==> config.mk <==
export PLATFORM = asap7
export DESIGN_NAME = cdb_arbiter
export DESIGN_NICKNAME = d
export VERILOG_FILES = /design/src/rtl/cdb_arbiter_pkg.sv /design/src/rtl/cdb_arbiter_rr_pick.sv /design/src/rtl/cdb_arbiter.sv
export SDC_FILE = /design/constraint.sdc
export NUM_CORES = 1
export LEC_CHECK = 0
export ABC_AREA = 1
export BUFFER_PORTS_ARGS = -buffer_cell BUFx4_ASAP7_75t_R
export CORE_AREA = 1.5 1.5 7.8 8
export CORNER = TC
export CTS_BUF_LIST = BUFx8_ASAP7_75t_R BUFx16f_ASAP7_75t_R
export CTS_CLUSTER_SIZE = 20
export DETAILED_ROUTE_END_ITERATION = 12
export DIE_AREA = 0 0 9.3 9.5
export HOLD_SLACK_MARGIN = 12.0
export PLACE_DENSITY = 0.89
export SYNTH_ARGS = -nofsm -noshare
export SYNTH_HDL_FRONTEND = slang
export SYNTH_HIERARCHICAL = 1
export SYNTH_MINIMUM_KEEP_SIZE = 0
export SYNTH_SLANG_ARGS = --single-unit
==> constraint.sdc <==
# times in ps, capacitances in fF
create_clock -name clock -period 1390 [get_ports clock]
set_clock_uncertainty 20 [all_clocks]
set_input_delay 69.5 -clock clock [delete_from_list [all_inputs] [get_ports clock]]
set_output_delay 69.5 -clock clock [all_outputs]
set_load 2 [all_outputs]
==> src/rtl/cdb_arbiter_pkg.sv <==
// Shared definitions for the common-data-bus arbiter: bus count, arbiter
// address type and the FSM state encoding.
package cdb_arbiter_pkg;

  localparam int BUS_COUNT = 2;

  typedef logic [7:0] arb_addr_t;

  typedef enum logic [0:0] {
    ST_IDLE   = 1'b0,
    ST_ACTIVE = 1'b1
  } arb_state_t;

endpackage

==> src/rtl/cdb_arbiter_rr_pick.sv <==
// Circular priority picker: returns the first set bit of vec at or after
// index start, wrapping past N-1 back to 0.
module rr_pick #(
  parameter int N  = 4,
  parameter int IW = (N > 1) ? $clog2(N) : 1
) (
  input  logic [N-1:0]  vec,
  input  logic [IW-1:0] start,
  output logic          found,
  output logic [IW-1:0] idx
);

  // Scan offsets from farthest to nearest so the nearest set bit wins.
  always_comb begin
    int            pos;
    logic [IW-1:0] p;
    found = 1'b0;
    idx   = '0;
    pos   = 0;
    p     = '0;
    for (int k = N - 1; k >= 0; k--) begin
      pos   = (int'(start) + k >= N) ? (int'(start) + k - N) : (int'(start) + k);
      p     = IW'(pos);
      found = found | vec[p];
      idx   = vec[p] ? p : idx;
    end
  end

endmodule

==> src/rtl/cdb_arbiter.sv <==
// Two-bus round-robin arbiter for combos sharing the common data buses.
// Optional feature macro: CDB_ARBITER_STARVATION_EN (wait counters and
// starvation priority); without it arbitration is pure round-robin.
module cdb_arbiter
  import cdb_arbiter_pkg::*;
#(
  parameter int        REQUESTERS   = 4,
  parameter logic [7:0] BASE_ADDRESS = 8'h00,
  parameter int        MAX_WAIT     = 15
) (
  input  logic                        clock,
  input  logic                        reset,
  input  logic [REQUESTERS-1:0]       request,
  input  logic [BUS_COUNT-1:0]        bus_hold,
  output logic [REQUESTERS-1:0]       grant,
  output arb_addr_t [BUS_COUNT-1:0]   bus_select,
  output logic [BUS_COUNT-1:0]        bus_valid,
  output logic [REQUESTERS-1:0]       starved
);

  localparam int IW = $clog2(REQUESTERS);

  if (REQUESTERS < 2 || REQUESTERS > 8 || MAX_WAIT < 1 || MAX_WAIT > 255) begin : g_param_check
    $error("cdb_arbiter: parameter out of range");
  end

  function automatic logic [REQUESTERS-1:0] onehot(input logic [IW-1:0] i);
    onehot = {{(REQUESTERS-1){1'b0}}, 1'b1} << i;
  endfunction

  function automatic logic [IW-1:0] wrap_inc(input logic [IW-1:0] i);
    wrap_inc = (i == IW'(REQUESTERS - 1)) ? '0 : i + IW'(1);
  endfunction

  arb_state_t                         state_r;
  logic [IW-1:0]                      ptr_r;
  logic [IW-1:0]                      last_idx_r;
  logic [REQUESTERS-1:0]              grant_r;
  arb_addr_t [BUS_COUNT-1:0]          bus_select_r;
  logic [BUS_COUNT-1:0]               bus_valid_r;

  logic [IW-1:0]                      cur_ptr_s;
  logic [REQUESTERS-1:0]              eligible_s;
  logic [REQUESTERS-1:0]              prio_s;
  logic [REQUESTERS-1:0]              vec0_s;
  logic [REQUESTERS-1:0]              vec1_s;
  logic [IW-1:0]                      start0_s;
  logic [IW-1:0]                      start1_s;
  logic                               found0_s;
  logic                               found1_s;
  logic [IW-1:0]                      idx0_s;
  logic [IW-1:0]                      idx1_s;
  logic [BUS_COUNT-1:0]               valid_s;
  logic [BUS_COUNT-1:0][IW-1:0]       bus_idx_s;
  logic [IW-1:0]                      last_s;
  logic [REQUESTERS-1:0]              grant_s;
  logic                               any_s;

  assign eligible_s = request & ~grant_r;

`ifdef CDB_ARBITER_STARVATION_EN
  localparam logic [7:0] WAIT_LIMIT = 8'(MAX_WAIT);

  logic [REQUESTERS-1:0][7:0] wait_cnt_r;
  logic [REQUESTERS-1:0][7:0] wait_next_s;
  logic [REQUESTERS-1:0]      starved_r;
  logic [REQUESTERS-1:0]      starved_next_s;

  // Wait counters run only while a request is pending and not being served.
  always_comb begin
    wait_next_s    = '0;
    starved_next_s = '0;
    for (int i = 0; i < REQUESTERS; i++) begin
      if (!request[i] || grant_r[i]) begin
        wait_next_s[i] = 8'h00;
      end else if (wait_cnt_r[i] < WAIT_LIMIT) begin
        wait_next_s[i] = wait_cnt_r[i] + 8'h01;
      end else begin
        wait_next_s[i] = wait_cnt_r[i];
      end
      starved_next_s[i] = (wait_next_s[i] >= WAIT_LIMIT);
    end
  end

  // Wait counter and starvation flag registers.
  always_ff @(posedge clock) begin
    if (reset) begin
      wait_cnt_r <= '0;
      starved_r  <= '0;
    end else begin
      wait_cnt_r <= wait_next_s;
      starved_r  <= starved_next_s;
    end
  end

  assign prio_s  = eligible_s & starved_r;
  assign starved = starved_r;
`else
  assign prio_s  = '0;
  assign starved = '0;
`endif

  // Pointer in effect this cycle: follows the last grant when one was issued.
  always_comb begin
    if (state_r == ST_ACTIVE) begin
      cur_ptr_s = wrap_inc(last_idx_r);
    end else begin
      cur_ptr_s = ptr_r;
    end
  end

  // A starved requester preempts the round-robin first pick; the second
  // pick then resumes round-robin order from the pointer.
  always_comb begin
    if (|prio_s) begin
      vec0_s   = prio_s;
      start0_s = '0;
      start1_s = cur_ptr_s;
    end else begin
      vec0_s   = eligible_s;
      start0_s = cur_ptr_s;
      start1_s = wrap_inc(idx0_s);
    end
    vec1_s = eligible_s & ~onehot(idx0_s);
  end

  rr_pick #(.N(REQUESTERS), .IW(IW)) u_pick_bus0 (
    .vec   (vec0_s),
    .start (start0_s),
    .found (found0_s),
    .idx   (idx0_s)
  );

  rr_pick #(.N(REQUESTERS), .IW(IW)) u_pick_bus1 (
    .vec   (vec1_s),
    .start (start1_s),
    .found (found1_s),
    .idx   (idx1_s)
  );

  // Map picks onto free buses; a held bus shifts the first pick to the other.
  always_comb begin
    valid_s   = 2'b00;
    bus_idx_s = '0;
    case (bus_hold)
      2'b00: begin
        valid_s[0]   = found0_s;
        bus_idx_s[0] = idx0_s;
        valid_s[1]   = found0_s & found1_s;
        bus_idx_s[1] = idx1_s;
      end
      2'b01: begin
        valid_s[1]   = found0_s;
        bus_idx_s[1] = idx0_s;
      end
      2'b10: begin
        valid_s[0]   = found0_s;
        bus_idx_s[0] = idx0_s;
      end
      default: begin
        valid_s   = 2'b00;
        bus_idx_s = '0;
      end
    endcase
    last_s  = valid_s[1] ? bus_idx_s[1] : bus_idx_s[0];
    any_s   = |valid_s;
    grant_s = (valid_s[0] ? onehot(bus_idx_s[0]) : '0) |
              (valid_s[1] ? onehot(bus_idx_s[1]) : '0);
  end

  // Registered outputs, pointer bookkeeping and FSM advance.
  always_ff @(posedge clock) begin
    if (reset) begin
      grant_r      <= '0;
      bus_valid_r  <= 2'b00;
      bus_select_r <= '0;
      state_r      <= ST_IDLE;
      last_idx_r   <= '0;
      ptr_r        <= '0;
    end else begin
      grant_r         <= grant_s;
      bus_valid_r     <= valid_s;
      bus_select_r[0] <= valid_s[0] ? (BASE_ADDRESS + arb_addr_t'(bus_idx_s[0])) : 8'h00;
      bus_select_r[1] <= valid_s[1] ? (BASE_ADDRESS + arb_addr_t'(bus_idx_s[1])) : 8'h00;
      state_r         <= any_s ? ST_ACTIVE : ST_IDLE;
      last_idx_r      <= last_s;
      ptr_r           <= cur_ptr_s;
    end
  end

  assign grant      = grant_r;
  assign bus_valid  = bus_valid_r;
  assign bus_select = bus_select_r;

endmodule

==> results.sh <==
export IMPL_grt_overflow=0
export IMPL_die_h_um=9.50
export IMPL_period_share=0.484
export IMPL_crit_top_cell="OAI21x1"
export IMPL_yosysWarningCount=34
export IMPL_syn_area_um2=23.3
export IMPL_viasPerCell=5.38
export IMPL_gp_congestion=0.518
export IMPL_yosysUniqueCellTypes=29
export IMPL_crit_chain="INVx1, NOR2x1, AO21x1, NAND2x1, OAI21x1, AND2x2, NOR2x1, AOI21x1, OAI21x1, INVx2, NOR2x1, INVx1, NAND2x1, XNOR2x1, INVx4, NAND2x2, OAI21x1, OAI21x1, OAI21x1, NAND2x1, NAND2x2, NAND2x2, OAI21x1"
export IMPL_initial_core_util=0.598
export IMPL_slowest_delay_ps=73
export IMPL_tightest_slew_ps=154
export IMPL_seq_area_frac_synth=0.188
export IMPL_path_class="register to register"
export IMPL_cts_tree="done"
export IMPL_critical_path_top_delay_family="simple AND/OR/NAND/NOR gates"
export IMPL_fin_crit_ps=673
export IMPL_maxSlewHeadroom=0.520
export IMPL_hold_buffers=0
export IMPL_route_detailed_drc=0
export IMPL_regToRegStartpoint="state_r"
export IMPL_timing_fmax_mhz=1490
export IMPL_htree_levels=1
export IMPL_nets=228
export IMPL_clock_sinks=15
export IMPL_crit_buf_inv=4
export IMPL_wl_um=366
export IMPL_critPathSlowestCell="AO21x1"
export IMPL_r2r_end="last_idx_r[0]"
export IMPL_ctsResizeCount=0
export IMPL_grt_use_m4=0.0155
export IMPL_final_layout_size_suffix_gt1_frac=0.338
export IMPL_dr_wl_m4_um=27
export IMPL_numCtsBuffers=3
export IMPL_worstPathMaxFanout=14
export IMPL_grt_max_degree=15
export IMPL_grt_use_m3=0.113
export IMPL_hold_path_endpoint="bus_valid[0]"
export IMPL_grt_pass1_wl_um=630
export IMPL_route_m3_wl_um=185
export IMPL_m2_length_um=139
export IMPL_gr_usage_m2=0.117
export IMPL_cp_end_kind="register"
export IMPL_drtIter0Drc=23
export IMPL_path_clk_slew_ps=13
export IMPL_slew_viol_final=0
export IMPL_dp_hpwl_um=323
export IMPL_cts_setup_buffers=0
export IMPL_arrival_ps=692
export IMPL_startpoint_type="register"
export IMPL_grt_busiest_layer="M2"
export IMPL_firstDrtPassIters=2
export IMPL_status="completed"
export IMPL_setup_viol=0
export IMPL_synth_area_per_cell_um2=0.114
export IMPL_hold_start="reset"
export IMPL_hold_path_depth=2
export IMPL_clk_latency_ps=43
export IMPL_hold_viol=0
export IMPL_cts_buffer_depth=2
export IMPL_reg2reg_depth=23
export IMPL_tns_ps=0
export IMPL_hold_path_class="primary input to register"
export IMPL_cp_required_ps=1408
export IMPL_synth_cells=204
export IMPL_io_buffers=17
export IMPL_grt_pass1_vias=1405
export IMPL_cts_root_buf="BUFx8"
export IMPL_core_area_um2=38.9
export IMPL_ys_seq_elements=15
export IMPL_grt_usage=0.0540
export IMPL_vias=1426
export IMPL_n_antenna_cell=0
export IMPL_num_io_pins=34
export IMPL_die_x_um=9.30
export IMPL_drv_cap=0
export IMPL_rsz0062_at_grt="no"
export IMPL_reg2reg_slack_ps=717
export IMPL_route_detailed_wl_per_inst_um=1.38
export IMPL_dieArea_um2=88.4
export IMPL_ant_nets=0
export IMPL_row_count=23
export IMPL_syn2layout_area_growth_pct=9.21
[cells in the final DEF (no fill, tap or decap)]
master / instances
NOR2x2: 3
XNOR2x1: 2
AND3x1: 2
AOI22x1: 1
NOR3x2: 1
INVx2: 3
NOR3x1: 2
NOR2x1: 15
AO21x1: 2
OR4x1: 2
AND2x2: 12
NAND2x2: 25
DFFHQNx1: 15
OAI21x1: 20
TIELOx1: 16
OA21x2: 2
AO22x2: 2
INVx4: 3
NAND2x1: 26
XOR2x2: 1
AOI21x1: 4
NAND3x1: 4
BUFx4: 17
INVx1: 33
BUFx8: 3
INVx8: 2
OR3x1: 1
[state kept, by name, summed over array words and instances, names as in the netlist]
register    count
bus_valid       2
ptr_r           2
state_r         1
grant           4
bus_select      4
last_idx_r      2
[how the worst max path moves through the flow]
stage / slack [ps] / depth (start not counted) / start / to
finish: 717 / 23 / state_r / last_idx_r[0]
global route: 689 / 23 / state_r / last_idx_r[0]
CTS: 720 / 23 / state_r / last_idx_r[0]
detailed placement: 717 / 22 / state_r / grant[0]
global placement: 722 / 22 / state_r / grant[1]
floorplan: 837 / 23 / state_r / grant[0]
[cell type report]
cell class | instances | area (um2)
repair buffers | 17 | 1.74
well taps | 46 | 1.34
flip-flops and latches | 15 | 4.37
fillers | 218 | 13.5
tie cells | 16 | 0.700
clock buffers | 3 | 0.525
inverters | 40 | 2.13
clock inverters | 1 | 0.0437
multi-input cells | 127 | 14.6
[kinds of logic (layout without fill, tap and decap cells)]
| logic type | count (synthesis) | count (layout) | share of synthesized area |
|---|---|---|---|
| other cells | 1 | 16 | 0.00188 |
| simple gates | 93 | 93 | 0.449 |
| xor+xnor | 3 | 3 | 0.0219 |
| compound gates | 31 | 31 | 0.155 |
| flops | 15 | 15 | 0.188 |
| buf+inv | 61 | 61 | 0.184 |
[Yosys cell counts]
library cell | instances | area [um2]
OR4x1 | 2 | 0.204
AND2x2 | 12 | 1.05
NOR3x1 | 2 | 0.321
INVx8 | 2 | 0.292
XOR2x2 | 1 | 0.160
NOR3x2 | 1 | 0.292
AOI21x1 | 4 | 0.467
INVx1 | 32 | 1.40
AND3x1 | 2 | 0.175
AOI22x1 | 1 | 0.146
OR3x1 | 1 | 0.0875
NAND2x1 | 26 | 2.27
OAI21x1 | 20 | 2.33
NOR2x1 | 15 | 1.31
AO22x2 | 2 | 0.292
AO21x1 | 2 | 0.175
BUFx3 | 1 | 0.0875
INVx2 | 3 | 0.175
NAND3x1 | 4 | 0.642
BUFx2 | 16 | 1.17
INVx4 | 3 | 0.262
TIELOx1 | 1 | 0.0437
OA21x2 | 2 | 0.204
BUFx4f | 1 | 0.117
XNOR2x1 | 2 | 0.350
DFFHQNx1 | 15 | 4.37
NOR2x2 | 3 | 0.437
BUFx12f | 3 | 0.787
NAND2x2 | 25 | 3.65
[metrics by stage]
| step | hold slack, ps | cell area [um2] | worst slack [ps] | instances | util |
|---|---|---|---|---|---|
| finish | 38.6 | 25.4 | 717 | 265 | 0.653 |
| global route | 40.3 | 25.4 | 689 | 265 | 0.653 |
| CTS | 38.7 | 25.4 | 720 | 265 | 0.653 |
| detailed placement | 65.4 | 24.8 | 717 | 261 | 0.639 |
| global placement | 64.2 | 24.8 | 722 | 261 | 0.639 |
| floorplan | 51.0 | 23.9 | 837 | 219 | - |
[layer usage]
metal  share of wire  up-vias
M1                 -      606
M2              0.38      727
M3              0.51       73
M4             0.074       20
M5             0.038        0
M6                 0        0
M7                 0        -
Power is not shown: default switching activity piles up to over one toggle a cycle in this logic, so the estimate is an artifact.
